File: src/rtl/store_align_unit_pkg.sv
// Shared definitions for the store alignment path: funct3 encodings,
// FSM states and per-size base byte enables.
package store_pkg;

    localparam logic [2:0] F3_SB = 3'b000;
    localparam logic [2:0] F3_SH = 3'b001;
    localparam logic [2:0] F3_SW = 3'b010;

    localparam logic [3:0] BE_SB = 4'b0001;
    localparam logic [3:0] BE_SH = 4'b0011;
    localparam logic [3:0] BE_SW = 4'b1111;

    typedef enum logic [1:0] {
        IDLE  = 2'd0,
        BEAT0 = 2'd1,
        BEAT1 = 2'd2
    } state_e;

endpackage : store_pkg

File: src/rtl/store_align_unit_if.sv
// Request and data-memory signals of the store alignment unit.
// slave is the unit's view; master is the pipeline/memory side.
interface store_align_unit_if #(
    parameter int ADDR_W = 32
);
    logic              req_valid;
    logic              req_ready;
    logic [ADDR_W-1:0] req_addr;
    logic [31:0]       req_wdata;
    logic [2:0]        req_funct3;
    logic              mem_valid;
    logic              mem_ready;
    logic [ADDR_W-1:0] mem_addr;
    logic [31:0]       mem_wdata;
    logic [3:0]        mem_be;
    logic              busy;
    logic              done;
    logic              fault;

    modport slave (
        input  req_valid, req_addr, req_wdata, req_funct3, mem_ready,
        output req_ready, mem_valid, mem_addr, mem_wdata, mem_be, busy, done, fault
    );

    modport master (
        output req_valid, req_addr, req_wdata, req_funct3, mem_ready,
        input  req_ready, mem_valid, mem_addr, mem_wdata, mem_be, busy, done, fault
    );
endinterface : store_align_unit_if

File: src/rtl/store_align_unit_lane_align.sv
// Combinational lane shifter: byte enables and data for beat 0 or beat 1
// of a store at byte offset k, plus split/illegal classification.
module store_lane_align
    import store_pkg::*;
(
    input  logic [2:0]  funct3_i,
    input  logic [1:0]  k_i,
    input  logic        beat_i,
    input  logic [31:0] wdata_i,
    output logic [3:0]  be_o,
    output logic [31:0] data_o,
    output logic        split_o,
    output logic        illegal_o
);

    logic [3:0]  base_be;
    logic [31:0] data_sized;
    logic [7:0]  be_wide;
    logic [63:0] data_wide;

    // NOTE: every output of a combinational block gets a default first so no latch is inferred.
    always_comb begin
        base_be    = 4'b0000;
        data_sized = 32'h0;
        split_o    = 1'b0;
        illegal_o  = 1'b0;
        case (funct3_i)
            F3_SB: begin
                base_be    = BE_SB;
                data_sized = {24'h0, wdata_i[7:0]};
            end
            F3_SH: begin
                base_be    = BE_SH;
                data_sized = {16'h0, wdata_i[15:0]};
                split_o    = (k_i == 2'd3);
            end
            F3_SW: begin
                base_be    = BE_SW;
                data_sized = wdata_i;
                split_o    = (k_i != 2'd0);
            end
            default: illegal_o = 1'b1;
        endcase
    end

    // Shifting into a double-width field yields both beats at once: the low half
    // is beat 0, the high half is what spills into the next word (beat 1).
    assign be_wide   = {4'b0000, base_be} << k_i;
    assign data_wide = {32'h0, data_sized} << {k_i, 3'b000};

    assign be_o   = beat_i ? be_wide[7:4]     : be_wide[3:0];
    assign data_o = beat_i ? data_wide[63:32] : data_wide[31:0];

endmodule : store_lane_align

File: src/rtl/store_align_unit.sv
// Store alignment unit: accepts SB/SH/SW from MEM, issues one or two
// word-aligned beats to data memory over valid/ready, reports done/fault.
module store_align_unit
    import store_pkg::*;
#(
    parameter bit SPLIT_MISALIGNED = 1'b1,
    parameter int ADDR_W           = 32
) (
    input  logic               clk,
    input  logic               rst,
    store_align_unit_if.slave  bus
);

    state_e            state_q, state_d;
    logic [2:0]        funct3_q, funct3_d;
    logic [1:0]        k_q, k_d;
    logic [31:0]       wdata_q, wdata_d;
    logic              split_q, split_d;
    logic              mem_valid_q, mem_valid_d;
    logic [ADDR_W-1:0] mem_addr_q, mem_addr_d;
    logic [31:0]       mem_wdata_q, mem_wdata_d;
    logic [3:0]        mem_be_q, mem_be_d;
    logic              done_q, done_d;
    logic              fault_q, fault_d;

    logic        idle;
    logic [2:0]  al_funct3;
    logic [1:0]  al_k;
    logic [31:0] al_wdata;
    logic [3:0]  al_be;
    logic [31:0] al_data;
    logic        al_split;
    logic        al_illegal;

    assign idle = (state_q == IDLE);

    // In IDLE the aligner classifies the incoming request for beat 0; afterwards
    // it works on the captured request to produce beat 1.
    assign al_funct3 = idle ? bus.req_funct3   : funct3_q;
    assign al_k      = idle ? bus.req_addr[1:0] : k_q;
    assign al_wdata  = idle ? bus.req_wdata    : wdata_q;

    store_lane_align u_lane_align (
        .funct3_i  (al_funct3),
        .k_i       (al_k),
        .beat_i    (!idle),
        .wdata_i   (al_wdata),
        .be_o      (al_be),
        .data_o    (al_data),
        .split_o   (al_split),
        .illegal_o (al_illegal)
    );

    always_comb begin
        state_d     = state_q;
        funct3_d    = funct3_q;
        k_d         = k_q;
        wdata_d     = wdata_q;
        split_d     = split_q;
        mem_valid_d = mem_valid_q;
        mem_addr_d  = mem_addr_q;
        mem_wdata_d = mem_wdata_q;
        mem_be_d    = mem_be_q;
        done_d      = 1'b0;
        fault_d     = 1'b0;

        case (state_q)
            IDLE: begin
                if (bus.req_valid) begin
                    if (al_illegal || (al_split && !SPLIT_MISALIGNED)) begin
                        fault_d = 1'b1;
                    end else begin
                        state_d     = BEAT0;
                        funct3_d    = bus.req_funct3;
                        k_d         = bus.req_addr[1:0];
                        wdata_d     = bus.req_wdata;
                        split_d     = al_split;
                        mem_valid_d = 1'b1;
                        mem_addr_d  = {bus.req_addr[ADDR_W-1:2], 2'b00};
                        mem_wdata_d = al_data;
                        mem_be_d    = al_be;
                    end
                end
            end
            BEAT0: begin
                if (bus.mem_ready) begin
                    if (split_q) begin
                        state_d     = BEAT1;
                        mem_addr_d  = mem_addr_q + ADDR_W'(4);
                        mem_wdata_d = al_data;
                        mem_be_d    = al_be;
                    end else begin
                        state_d     = IDLE;
                        mem_valid_d = 1'b0;
                        done_d      = 1'b1;
                    end
                end
            end
            BEAT1: begin
                if (bus.mem_ready) begin
                    state_d     = IDLE;
                    mem_valid_d = 1'b0;
                    done_d      = 1'b1;
                end
            end
            default: begin
                state_d     = IDLE;
                mem_valid_d = 1'b0;
            end
        endcase
    end

    // NOTE: sequential state uses non-blocking assignments so all registers update together at the edge.
    always_ff @(posedge clk) begin
        if (rst) begin
            state_q     <= IDLE;
            funct3_q    <= 3'b000;
            k_q         <= 2'b00;
            wdata_q     <= 32'h0;
            split_q     <= 1'b0;
            mem_valid_q <= 1'b0;
            mem_addr_q  <= '0;
            mem_wdata_q <= 32'h0;
            mem_be_q    <= 4'b0000;
            done_q      <= 1'b0;
            fault_q     <= 1'b0;
        end else begin
            state_q     <= state_d;
            funct3_q    <= funct3_d;
            k_q         <= k_d;
            wdata_q     <= wdata_d;
            split_q     <= split_d;
            mem_valid_q <= mem_valid_d;
            mem_addr_q  <= mem_addr_d;
            mem_wdata_q <= mem_wdata_d;
            mem_be_q    <= mem_be_d;
            done_q      <= done_d;
            fault_q     <= fault_d;
        end
    end

    assign bus.req_ready = idle;
    assign bus.busy      = !idle;
    assign bus.mem_valid = mem_valid_q;
    assign bus.mem_addr  = mem_addr_q;
    assign bus.mem_wdata = mem_wdata_q;
    assign bus.mem_be    = mem_be_q;
    assign bus.done      = done_q;
    assign bus.fault     = fault_q;

endmodule : store_align_unit

File: src/flat_wrapper.sv
// flat-port wrapper written by rule: the top's interface ports become plain ports
module store_align_unit_flat import store_pkg::*;
#(
    parameter bit SPLIT_MISALIGNED = 1'b1,
    parameter int ADDR_W           = 32
)
  (clk, rst, bus_req_valid, bus_req_addr, bus_req_wdata, bus_req_funct3, bus_mem_ready, bus_req_ready, bus_mem_valid, bus_mem_addr, bus_mem_wdata, bus_mem_be, bus_busy, bus_done, bus_fault);
  store_align_unit_if #(.ADDR_W(ADDR_W)) bus_i ();
  input  logic clk;
  input  logic rst;
  input wire logic [$bits(bus_i.req_valid)-1:0] bus_req_valid;
  input wire logic [$bits(bus_i.req_addr)-1:0] bus_req_addr;
  input wire logic [$bits(bus_i.req_wdata)-1:0] bus_req_wdata;
  input wire logic [$bits(bus_i.req_funct3)-1:0] bus_req_funct3;
  input wire logic [$bits(bus_i.mem_ready)-1:0] bus_mem_ready;
  output wire logic [$bits(bus_i.req_ready)-1:0] bus_req_ready;
  output wire logic [$bits(bus_i.mem_valid)-1:0] bus_mem_valid;
  output wire logic [$bits(bus_i.mem_addr)-1:0] bus_mem_addr;
  output wire logic [$bits(bus_i.mem_wdata)-1:0] bus_mem_wdata;
  output wire logic [$bits(bus_i.mem_be)-1:0] bus_mem_be;
  output wire logic [$bits(bus_i.busy)-1:0] bus_busy;
  output wire logic [$bits(bus_i.done)-1:0] bus_done;
  output wire logic [$bits(bus_i.fault)-1:0] bus_fault;
  assign bus_i.req_valid = bus_req_valid;
  assign bus_i.req_addr = bus_req_addr;
  assign bus_i.req_wdata = bus_req_wdata;
  assign bus_i.req_funct3 = bus_req_funct3;
  assign bus_i.mem_ready = bus_mem_ready;
  assign bus_req_ready = bus_i.req_ready;
  assign bus_mem_valid = bus_i.mem_valid;
  assign bus_mem_addr = bus_i.mem_addr;
  assign bus_mem_wdata = bus_i.mem_wdata;
  assign bus_mem_be = bus_i.mem_be;
  assign bus_busy = bus_i.busy;
  assign bus_done = bus_i.done;
  assign bus_fault = bus_i.fault;
  store_align_unit #(.SPLIT_MISALIGNED(SPLIT_MISALIGNED), .ADDR_W(ADDR_W)) u_core (.clk(clk), .rst(rst), .bus(bus_i));
endmodule
File: config.mk
export PLATFORM = asap7
export DESIGN_NAME = store_align_unit_flat
export DESIGN_NICKNAME = d
export VERILOG_FILES = /design/src/rtl/store_align_unit_pkg.sv /design/src/rtl/store_align_unit_if.sv /design/src/rtl/store_align_unit_lane_align.sv /design/src/rtl/store_align_unit.sv /design/src/flat_wrapper.sv
export SDC_FILE = /design/constraint.sdc
export NUM_CORES = 1
export LEC_CHECK = 0
export ABC_CLOCK_PERIOD_IN_PS = 1120
export BUFFER_PORTS_ARGS = -buffer_cell BUFx2_ASAP7_75t_R
export CORE_UTILIZATION = 59
export CORNER = TC
export DETAILED_ROUTE_END_ITERATION = 8
export PLACE_DENSITY_LB_ADDON = 0.05
export SLEW_MARGIN = 20
export SYNTH_ARGS = -nofsm -noshare
export SYNTH_HDL_FRONTEND = slang
export SYNTH_SLANG_ARGS = --single-unit
File: constraint.sdc
# times in ps, capacitances in fF
create_clock -name clk -period 1120 [get_ports clk]
set_clock_uncertainty 20 [all_clocks]
set_input_delay 224 -clock clk [delete_from_list [all_inputs] [get_ports clk]]
set_output_delay 224 -clock clk [all_outputs]
set_load 10 [all_outputs]
* After elaboration in Yosys (flattened, before gate mapping)
Index checks and enable logic that the tools add are counted.
** Word-level totals
- Word-level logic and storage cells :: 78
- Bits in registers :: 111
** Cells by class
- Bitwise gates (word level) :: 2
- Multiplexer cells :: 40
- Add/sub/neg operators :: 1
- Equal/unequal tests :: 11
- Reduce and logical (&&, ||, !) cells :: 11
- Shift-type cells :: 2
** Operators by type and width (count)
- $mux 32 :: 10
- $pmux 32 s2 :: 2
- $pmux 32 s3 :: 1
- $shl 32x5->64 :: 1
- $add 32x3->32 const B :: 1
- $mux 4 :: 5
- $mux 2 :: 6
- $pmux 4 s3 :: 1
- $ne 2x2->1 const B :: 5
- $reduce_and 5->1 :: 2
- $mux 1 :: 9
- $pmux 4 s2 :: 1
- $shl 4x2->8 :: 1
- $pmux 2 s3 :: 1
- $reduce_or 3->1 :: 2
- $eq 2x2->1 const B :: 2
- $pmux 1 s2 :: 2
- $reduce_and 4->1 :: 1
- $reduce_bool 2->1 :: 2
- $eq 3x1->1 const B :: 1
- $eq 3x2->1 const B :: 1
- $logic_not 3->1 :: 1
- $mux 3 :: 1
- $pmux 1 s3 :: 1
- 6 further kinds :: 7

* Depth between registers and ports, before layout
Gate-level depths: netlist of run 1.
- Depth in word-level cells :: 9
- Gate-level depth with buffers :: 10
- Gate-level depth less buffers :: 7

* By module
From an unflattened synthesis of run 1, not the netlist that was laid out.
** Second synthesis, totals
- Cells, all modules :: 825
- Area, all modules :: 98.284 µm²
** Modules (own cells, without submodules)
- store_align_unit :: area each 83.208 µm², instances 1, cells each 679
- store_lane_align :: area each 15.076 µm², instances 1, cells each 146

* Worst setup path after synthesis of run 1
No wires, ideal clock.
- Path type :: flip-flop to output port
- From :: register u_core.state_q[0]
- To :: output port bus_busy
- Cell stages (with the launch flop) :: 7
- Buffers on the path :: 5
- Arrival time :: 238.0 ps
- Required time :: 876.0 ps
- Slack :: 638.0 ps
- Path through :: DFFHQNx1 -> BUFx2 -> NAND2x2 -> BUFx3 -> BUFx3 -> BUFx2 -> BUFx2
** Between the ends
- Word-level cells in the longest chain between the ends :: 2
** RTL lines
- start: declaration :: RTL line store_align_unit.sv:14 : state_e state_q, state_d;
- start signal: assignment :: RTL line store_align_unit.sv:128 : state_q <= state_d;
- $logic_not 2->1 :: RTL line store_align_unit.sv:35 : assign idle = (state_q == IDLE);
- $logic_not 1->1
- end: declaration :: RTL line flat_wrapper.sv:21 : output wire logic [$bits(bus_i.busy)-1:0] bus_busy;
No other way between the ends.

* Worst setup path after layout of run 1
- From :: register u_core.state_q[1]
- To :: output port bus_req_ready
** Between the ends
- Word-level cells in the longest chain between the ends :: 1
** RTL lines
- $logic_not 2->1 :: RTL line store_align_unit.sv:35
- end: declaration :: RTL line flat_wrapper.sv:16 : output wire logic [$bits(bus_i.req_ready)-1:0] bus_req_ready;
No other way between the ends.

==> metrics.txt, run 1 <==
Synth area leader=DFFHQNx1; total I/O pin count=roughly 140; WP data required=just under 900 ps; Worst-Margin Slew=around 240 ps; hold depth=2; Sum Neg Setup Slack=0 ps; status=complete, no violations; Register-to-Register Path Depth=7; CTS HTree Levels=3; die footprint=225 um2; vias in the first global route=between 7000 and 8000; fill count=949; max_slew headroom=26.5%; leakage=just under 0.1 uW; kind of critical path=reg2out; max cap viols=0; Starting Density=60.5%; post-synthesis cell type count=33; syn_area_per_cell=between 0.1 and 0.15 um2; pin count of the biggest net entering global routing=74; FF+latch area=between 30 and 40 um2; hold endpoint=u_core.bus.mem_wdata[21]; Period minus WS final=between 600 and 700 ps; Final #Nets=~1000; drt total wl=~2.4 mm; number of CTS-inserted buffers=9; CTS Root Cell=BUFx4; Synth area leaders=DFFHQNx1 32%, OA21x2 12%, NAND2x1 8.0%; Synth Register Bits=roughly 110; worst vdd ir=approximately 0.9 mV; RSZ-0062 raised after global routing=false; multi-input combinational cell area=58.3 um2; core area=between 150 and 200 um2; DRC Markers=0; Total GRT Usage=roughly 13%; clk slew on worst S/H paths=~34 ps; hold_ws=~48 ps; first-pass GRT wire length=~3.7 mm; CP startpoint kind=register; Syn Inst Count=837; Pwr per Cell Area=2990 nW/um2; Seq/Total Area, Yosys=31.9%; GPL Wtd Cong=slightly above 0.6; reg2reg end=u_core.bus.mem_wdata[24]; HPWL after DPL=around 1.7 mm; RR Startpoint=u_core.state_q[1]; Final Hold Vio Count=0; HP Start=u_core.bus.mem_wdata[21]; Worst-Skew Late Latency=roughly 71 ps; R2R Setup Slk=between 500 and 600 ps; Area Overhead vs Synth=11.0%; remaining antenna violation count=0; Overflow after GRT=0; postcts setup bufs=0; ratio of cells with drive above 1 in the final layout=about 40%; Worst EP arrival=approximately 390 ps; Post-Syn Area=between 90 and 100 um2; routed vias=between 8000 and 9000; per-cell routed wire length=around 2.4 um; CP max FO=33; Post-CTS Hold Buffers=0; Cell Rows=47; Initial DRC Count=between 400 and 500; # port buffers=approximately 140; n_diodes=0; crit end category=output port; min-delay worst type=reg2reg; Longest Clk Path Bufs=2; TritonCTS clock tree=done; fin crit share=between 50% and 60%; DR vias/cell=roughly 8.3; post-synth top area share=between 30% and 40%; post-CTS sizing=0; Final Max Tran Viols=0; commonest non-fill, non-tap cell in the layout=BUFx2; final setup violation count=0; TritonCTS sink count=~110; most frequent cells in the layout=141 x BUFx2, 118 x OA21x2, 109 x DFFHQNx1; Die Ht=15.0 um; DR pass1 iterations=4; Synth Warn #=1; Fmax achieved=~1600 MHz; Die Wd=about 15 um
where the power goes:
| group | internal [uW] | leakage [uW] | switching [uW] |
|---|---|---|---|
| Sequential | 127 | 0.0243 | 7.36 |
| Clock | 27.7 | 0.00272 | 44.9 |
| Combinational | 47.2 | 0.0707 | 75.7 |
per-stage QoR:
stage               util, %  instances  power [uW]  instance area [um2]  setup slack (ps)
floorplan                 -        838         242                 99.6               638
global placement       65.5       1006         259                  108               530
detailed placement     65.7       1008         261                  108               526
CTS                    67.2       1024         329                  110               490
global route           67.2       1024         339                  110               475
finish                 67.2       1024         330                  110               490
worst max-delay path, stage by stage, from the launching register on:
cell      delay (ps)
DFFHQNx1          92
NAND2x2           88
INVx1             75
BUFx2             59
worst max path at each step:
stage	depth (start not counted)	startpoint	slack, ps	end
floorplan	6	u_core.state_q[0]	638	bus_busy
global placement	8	bus_req_funct3[0]	530	u_core.bus.mem_addr[30]
detailed placement	8	bus_req_funct3[0]	526	u_core.bus.mem_addr[30]
CTS	3	u_core.state_q[1]	490	bus_req_ready
global route	3	u_core.state_q[1]	475	bus_req_ready
finish	3	u_core.state_q[1]	490	bus_req_ready
area by class of cell:
cell class / instances / area share [%]
tie: 2 / 0.0792
tap: 94 / 2.48
sequential: 109 / 28.8
inverter: 92 / 3.66
clock buffer: 10 / 1.23
clock inverter: 6 / 1.03
multi-input combinational: 563 / 52.8
timing repair buffer: 148 / 9.96
kinds of logic after synthesis:
group / share of synthesized area (%)
AOI/OAI and AO/OA: 35.9
and+or+nand+nor: 22.6
buffers and inverters: 9.42
DFF: 31.9
xor gates and xnor gates: 0.161
other: 0.0439
synth_stat cells (all sizes together):
cell,number
AO32,37
NOR3,1
AND5,1
NAND3,2
AOI211,6
AOI221,2
AOI22,2
NAND2,92
NOR2,12
AOI21,13
AND3,32
OR3,27
OA22,1
AND2,16
OR5,9
OAI21,10
AO21,57
OR4,18
BUF,72
OR2,14
OA31,1
OA211,47
TIELO,1
AO221,8
INV,92
OA21,118
AO31,8
DFFHQN,109
XNOR2,1
AO22,8
AND4,20
per-layer routing:
metal / vias to the layer above / routed length [um] / global-route usage (%) / share of wire [%]
M1: 3176 / - / - / -
M2: 4462 / 887 / 31.4 / 37
M3: 758 / 1070 / 22.5 / 44
M4: 133 / 357 / 4.30 / 15
M5: 0 / 112 / 4.18 / 4.6
M6: 0 / 0 / 0 / 0
M7: - / 0 / 0 / 0
registers in the layout (all words and copies together) (netlist names), 2 cells and up:
register / count
u_core.bus.mem_wdata: 32
u_core.bus.mem_addr: 30
u_core.bus.mem_be: 4
u_core.state_q: 2
u_core.funct3_q: 3
u_core.k_q: 2
u_core.wdata_q: 32
Power figures use the tool's default switching activity.
==> inputs of run 2 (changes only) <==
--- a/config.mk
+++ b/config.mk
@@ -5,9 +5,9 @@
 export SDC_FILE = /design/constraint.sdc
 export NUM_CORES = 1
 export LEC_CHECK = 0
-export ABC_CLOCK_PERIOD_IN_PS = 1120
+export ABC_CLOCK_PERIOD_IN_PS = 530
 export BUFFER_PORTS_ARGS = -buffer_cell BUFx2_ASAP7_75t_R
-export CORE_UTILIZATION = 59
+export CORE_UTILIZATION = 52
 export CORNER = TC
 export DETAILED_ROUTE_END_ITERATION = 8
 export PLACE_DENSITY_LB_ADDON = 0.05
==> constraint.sdc (replaced) <==
# times in ps, capacitances in fF
create_clock -name clk -period 530 [get_ports clk]
set_clock_uncertainty 20 [all_clocks]
set_input_delay 106 -clock clk [delete_from_list [all_inputs] [get_ports clk]]
set_output_delay 106 -clock clk [all_outputs]
set_load 10 [all_outputs]
==> run 2 against run 1 <==
Effect of this change: clock-buffer cell count up 4; sequential share of layout area about the same; register-to-register slack worse by 510 ps; total power rose by 110%; largest power group unchanged.
==> metrics.txt, run 2 (same netlist as run 1, synthesis figures left out) <==
first-pass GRT wire length=3.82 mm (+2.0%); HP Start=bus_mem_ready; Die Ht=15.8 um (+5.7%); per-cell routed wire length=2.42 um (+2.1%); Total GRT Usage=11.9% (-0.79 points); status=complete, no violations; Initial DRC Count=271 (-34%); DRC Markers=0 (unchanged); Longest Clk Path Bufs=2 (unchanged); crit end category=register; DR vias/cell=8.11 (-2.6%); Fmax achieved=2170 MHz; # port buffers=141 (unchanged); number of CTS-inserted buffers=9 (unchanged); max_slew headroom=39.5% (+13 points); leakage=0.0982 uW (+0.52%); core area=186 um2 (+13%); vias in the first global route=7490 (+0.11%); Die Wd=15.8 um (+5.7%); Final Max Tran Viols=0 (unchanged); clk slew on worst S/H paths=29 ps (-5 ps); TritonCTS sink count=109 (unchanged); remaining antenna violation count=0 (unchanged); min-delay worst type=in2reg; Sum Neg Setup Slack=0 ps (unchanged); Worst-Margin Slew=194 ps (-41.7 ps); kind of critical path=reg2reg; CP max FO=16 (-52%); Area Overhead vs Synth=11.0% (about the same); Pwr per Cell Area=6250 nW/um2 (+110%); Overflow after GRT=0 (unchanged); Critical Path Source=u_core.state_q[1]; Placed Area=109 um2 (+0.54%); Final Hold Vio Count=0 (unchanged); HPWL after DPL=1.78 mm (+4.3%); CTS Root Cell=BUFx4; final instance area=111 um2 (about the same); n_diodes=0 (unchanged); post-CTS sizing=0 (unchanged); Cell Rows=50 (+6.4%); worst vdd ir=1.94 mV (+120%); commonest non-fill, non-tap cell in the layout=BUFx2; postcts setup bufs=0 (unchanged); Period minus WS final=461 ps; routed vias=8388 (-1.7%); most frequent cells in the layout=144 x BUFx2, 118 x OA21x2, 109 x DFFHQNx1; CP startpoint kind=register; TritonCTS clock tree=done; Starting Density=53.5% (-7.0 points); slowest CP cell=DFFHQNx1; DR pass1 iterations=4 (unchanged); GPL Wtd Cong=0.590 (-3.3%); CP Cell Sequence=NAND2x2 -> INVx1 -> BUFx3 -> NOR2x1 -> NOR2x1 -> AO21x1 -> AO21x1 -> AOI21x1; pin count of the biggest net entering global routing=71 (-4.1%); ratio of cells with drive above 1 in the final layout=40.3% (+0.26 points); Post-CTS Hold Buffers=0 (unchanged); drt total wl=2.50 mm (+3.1%); die footprint=251 um2 (+12%); WP data required=563 ps (-313 ps); Worst-Skew Late Latency=70 ps (-2 ps); Worst EP arrival=495 ps (+109 ps); RR Startpoint=u_core.state_q[1]; CTS HTree Levels=3 (unchanged); max cap viols=0 (unchanged); final setup violation count=0 (unchanged); Critical Path Max Stage Delay=90 ps (-2 ps); total I/O pin count=144 (unchanged); RSZ-0062 raised after global routing=false; fin crit share=87.0%; Final #Nets=1000 (+0.40%)
[run 2: cell count changes in the layout (fill, tap and decap cells not counted)]
| cell | before | now |
|---|---|---|
| BUFx6f | 2 | 3 |
| CKINVDCx5p33 | 1 | 0 |
| BUFx10 | 0 | 1 |
| INVx8 | 1 | 0 |
| INVx3 | 0 | 2 |
| INVx6 | 1 | 0 |
| CKINVDCx6p67 | 1 | 0 |
| INVx5 | 2 | 0 |
| BUFx3 | 5 | 8 |
| BUFx2 | 141 | 144 |
[run 2: metal layers]
layer,wire (um),part of all wire (%),up-vias,track usage [%]
M1,-,-,3184,-
M2,988,40,4460,29.8
M3,1100,44,638,21.5
M4,317,13,104,3.82
M5,91,3.6,2,3.22
M6,0,0,0,0
M7,0,0,-,0
[run 2: layout make-up]
cell class	count	area, um2
fill	1053	75.4
tap	100	2.92
inverter	92	4.04
tie	2	0.0875
timing repair buffer	152	11.4
clock inverter	2	0.146
multi-input combinational	563	58.3
sequential	109	31.8
clock buffer	14	1.78
[run 2: per-stage QoR]
step           util, %  total power, uW  hold slack, ps  worst slack, ps  instances
2_1_floorplan        -              512            44.5              162        838
3_3_place_gp      58.4              552            47.5             99.1       1018
3_5_place_dp      58.4              553            47.1             82.6       1018
4_1_cts           59.4              690            35.6             78.7       1034
5_1_grt           59.4              710            34.1             58.9       1034
6_report          59.4              691            37.4             68.7       1034
[run 2: worst max-delay path, delay by kind of cell, from the launching register on]
| family | cells | cell delay, ps |
|---|---|---|
| and+or+nand+nor | 3 | 187 |
| AOI/OAI and AO/OA | 3 | 78 |
| DFF | 1 | 90 |
| buffers and inverters | 2 | 65 |
[run 2: report_power, final]
group | internal, uW | leakage, uW | switching [uW]
registers | 269 | 0.0243 | 15.5
logic | 99.5 | 0.0715 | 161
clock network | 64.5 | 0.00246 | 81.2
[run 2: final timing paths]
| check | endpoint | depth (start not counted) | slack (ps) |
|---|---|---|---|
| min reg2reg | u_core.bus.mem_wdata[21] | 2 | 47 |
| max | u_core.bus.mem_be[3] | 8 | 69 |
| max reg2reg | u_core.bus.mem_be[3] | 8 | 69 |
| min | u_core.bus.done | 2 | 37 |
==> inputs of run 3 (changes only) <==
--- a/config.mk
+++ b/config.mk
@@ -10,6 +10,7 @@
 export CORE_UTILIZATION = 52
 export CORNER = TC
 export DETAILED_ROUTE_END_ITERATION = 8
+export GPL_TIMING_DRIVEN = 0
 export PLACE_DENSITY_LB_ADDON = 0.05
 export SLEW_MARGIN = 20
 export SYNTH_ARGS = -nofsm -noshare
==> run 3 against run 2 <==
Effect of this change: total power is 2.1% higher; critical endpoint is now bus_busy; worst setup slack worse by 40 ps; clock-buffer cell count is 1 lower.
==> metrics.txt, run 3 (same netlist as run 1, synthesis figures left out) <==
status=complete, no violations; post-CTS sizing=0 (unchanged); RSZ-0062 raised after global routing=false; crit end category=output port; Pwr per Cell Area=6150 nW/um2 (-1.7%); remaining antenna violation count=0 (unchanged); DRC Markers=0 (unchanged); Longest Clk Path Bufs=2 (unchanged); per-cell routed wire length=2.49 um (+3.2%); Final #Nets=1061 (+6.1%); Initial DRC Count=232 (-14%); most frequent cells in the layout=207 x BUFx2, 118 x OA21x2, 109 x DFFHQNx1; HPWL after DPL=2.11 mm (+18%); Total GRT Usage=12.9% (+1.1 points); Worst-Skew Late Latency=71 ps (about the same); Overflow after GRT=0 (unchanged); Fmax achieved=2000 MHz (-7.9%); number of CTS-inserted buffers=9 (unchanged); leakage=0.104 uW (+5.4%); TritonCTS clock tree=done; fin crit share=94.5% (+7.5 points); GPL Wtd Cong=0.641 (+8.8%); M3 wire length=1.21 mm (+9.4%); Final Max Tran Viols=0 (unchanged); max layer used=M6; first-pass GRT wire length=4.04 mm (+5.6%); CP max FO=10 (-6); commonest non-fill, non-tap cell in the layout=BUFx2; Cell Rows=50 (unchanged); drt total wl=2.73 mm (+9.3%); # port buffers=141 (unchanged); min-delay worst type=in2reg; CP startpoint kind=register; Period minus WS final=501 ps (+39.6 ps); die footprint=251 um2 (unchanged); total chip power=706 uW (+2.1%); Area Overhead vs Synth=15.3%; TritonCTS sink count=109 (unchanged); core area=186 um2 (unchanged); CTS HTree Levels=3 (unchanged); Die Wd=15.8 um (unchanged); clk slew on worst S/H paths=31 ps (+2 ps); DR vias/cell=8.05 (-0.75%); pin count of the biggest net entering global routing=18 (-75%); postcts setup bufs=0 (unchanged); final setup violation count=0 (unchanged); Die Ht=15.8 um (unchanged); vias in the first global route=7728 (+3.2%); Worst EP arrival=375 ps (-120 ps); ratio of cells with drive above 1 in the final layout=43.8% (+3.6 points); CTS Root Cell=BUFx4; routed vias=8816 (+5.1%); Post-CTS Hold Buffers=0 (unchanged); total I/O pin count=144 (unchanged); n_diodes=0 (unchanged); wl on M2=1.03 mm (+4.0%); max cap viols=0 (unchanged); kind of critical path=reg2out; DR pass1 iterations=4 (unchanged); max_slew headroom=73.0% (+34 points); Worst-Margin Slew=86.3 ps (-107 ps); worst vdd ir=1.89 mV (-2.7%); WP data required=404 ps (-159 ps); Sum Neg Setup Slack=0 ps (unchanged); Final Hold Vio Count=0 (unchanged); M4 WL post-DR=400 um (+26%); Starting Density=53.5% (unchanged)
run 3: area by class of cell:
class                      count  area (um2)
fill                        1128        71.2
timing repair buffer         141        10.3
tap                          100        2.92
tie                            2      0.0875
buffer                        72        5.35
multi-input combinational    563        58.3
clock buffer                  13        1.66
sequential                   109        31.8
clock inverter                 3       0.292
inverter                      92        4.02
run 3: final timing paths:
check,cells after the start,to,slack [ps],start
max reg2reg,7,u_core.bus.mem_addr[24],129,u_core.bus.mem_addr[2]
min,2,u_core.bus.done,37,bus_mem_ready
min reg2reg,2,u_core.bus.mem_wdata[17],47,u_core.bus.mem_wdata[17]
max,7,bus_busy,29,u_core.state_q[0]
run 3: critical path: stages, from the launching register on:
cell and delay (ps):
DFFHQNx1 53, BUFx2 33, NAND2x2 21, BUFx3 31, BUFx3 36, BUFx2 42
BUFx2 40, BUFx2 44
run 3: power by group:
group	internal [uW]	total [uW]	switching [uW]	leakage, uW
combinational	107	276	169	0.0768
clock	61.6	147	85.3	0.00249
sequential	269	283	13.6	0.0243
total	438	706	268	0.104
run 3: per-stage QoR:
step | cell area [um2] | std cells | setup slack [ps] | hold slack, ps | utilization [%]
CTS | 115 | 1095 | 30.9 | 33.8 | 61.7
global placement | 113 | 1079 | 111 | 46.8 | 60.7
global route | 115 | 1095 | 14.9 | 33.4 | 61.7
floorplan | 99.6 | 838 | 162 | 44.5 | -
detailed placement | 113 | 1079 | 112 | 46.6 | 60.7
finish | 115 | 1095 | 29.0 | 37.1 | 61.7
run 3: per-layer routing:
metal,vias to the layer above,track usage (%)
M2,4682,32.1
M3,718,23.7
M6,0,0
M4,106,4.66
M5,4,2.88
M7,-,0
M1,3306,-
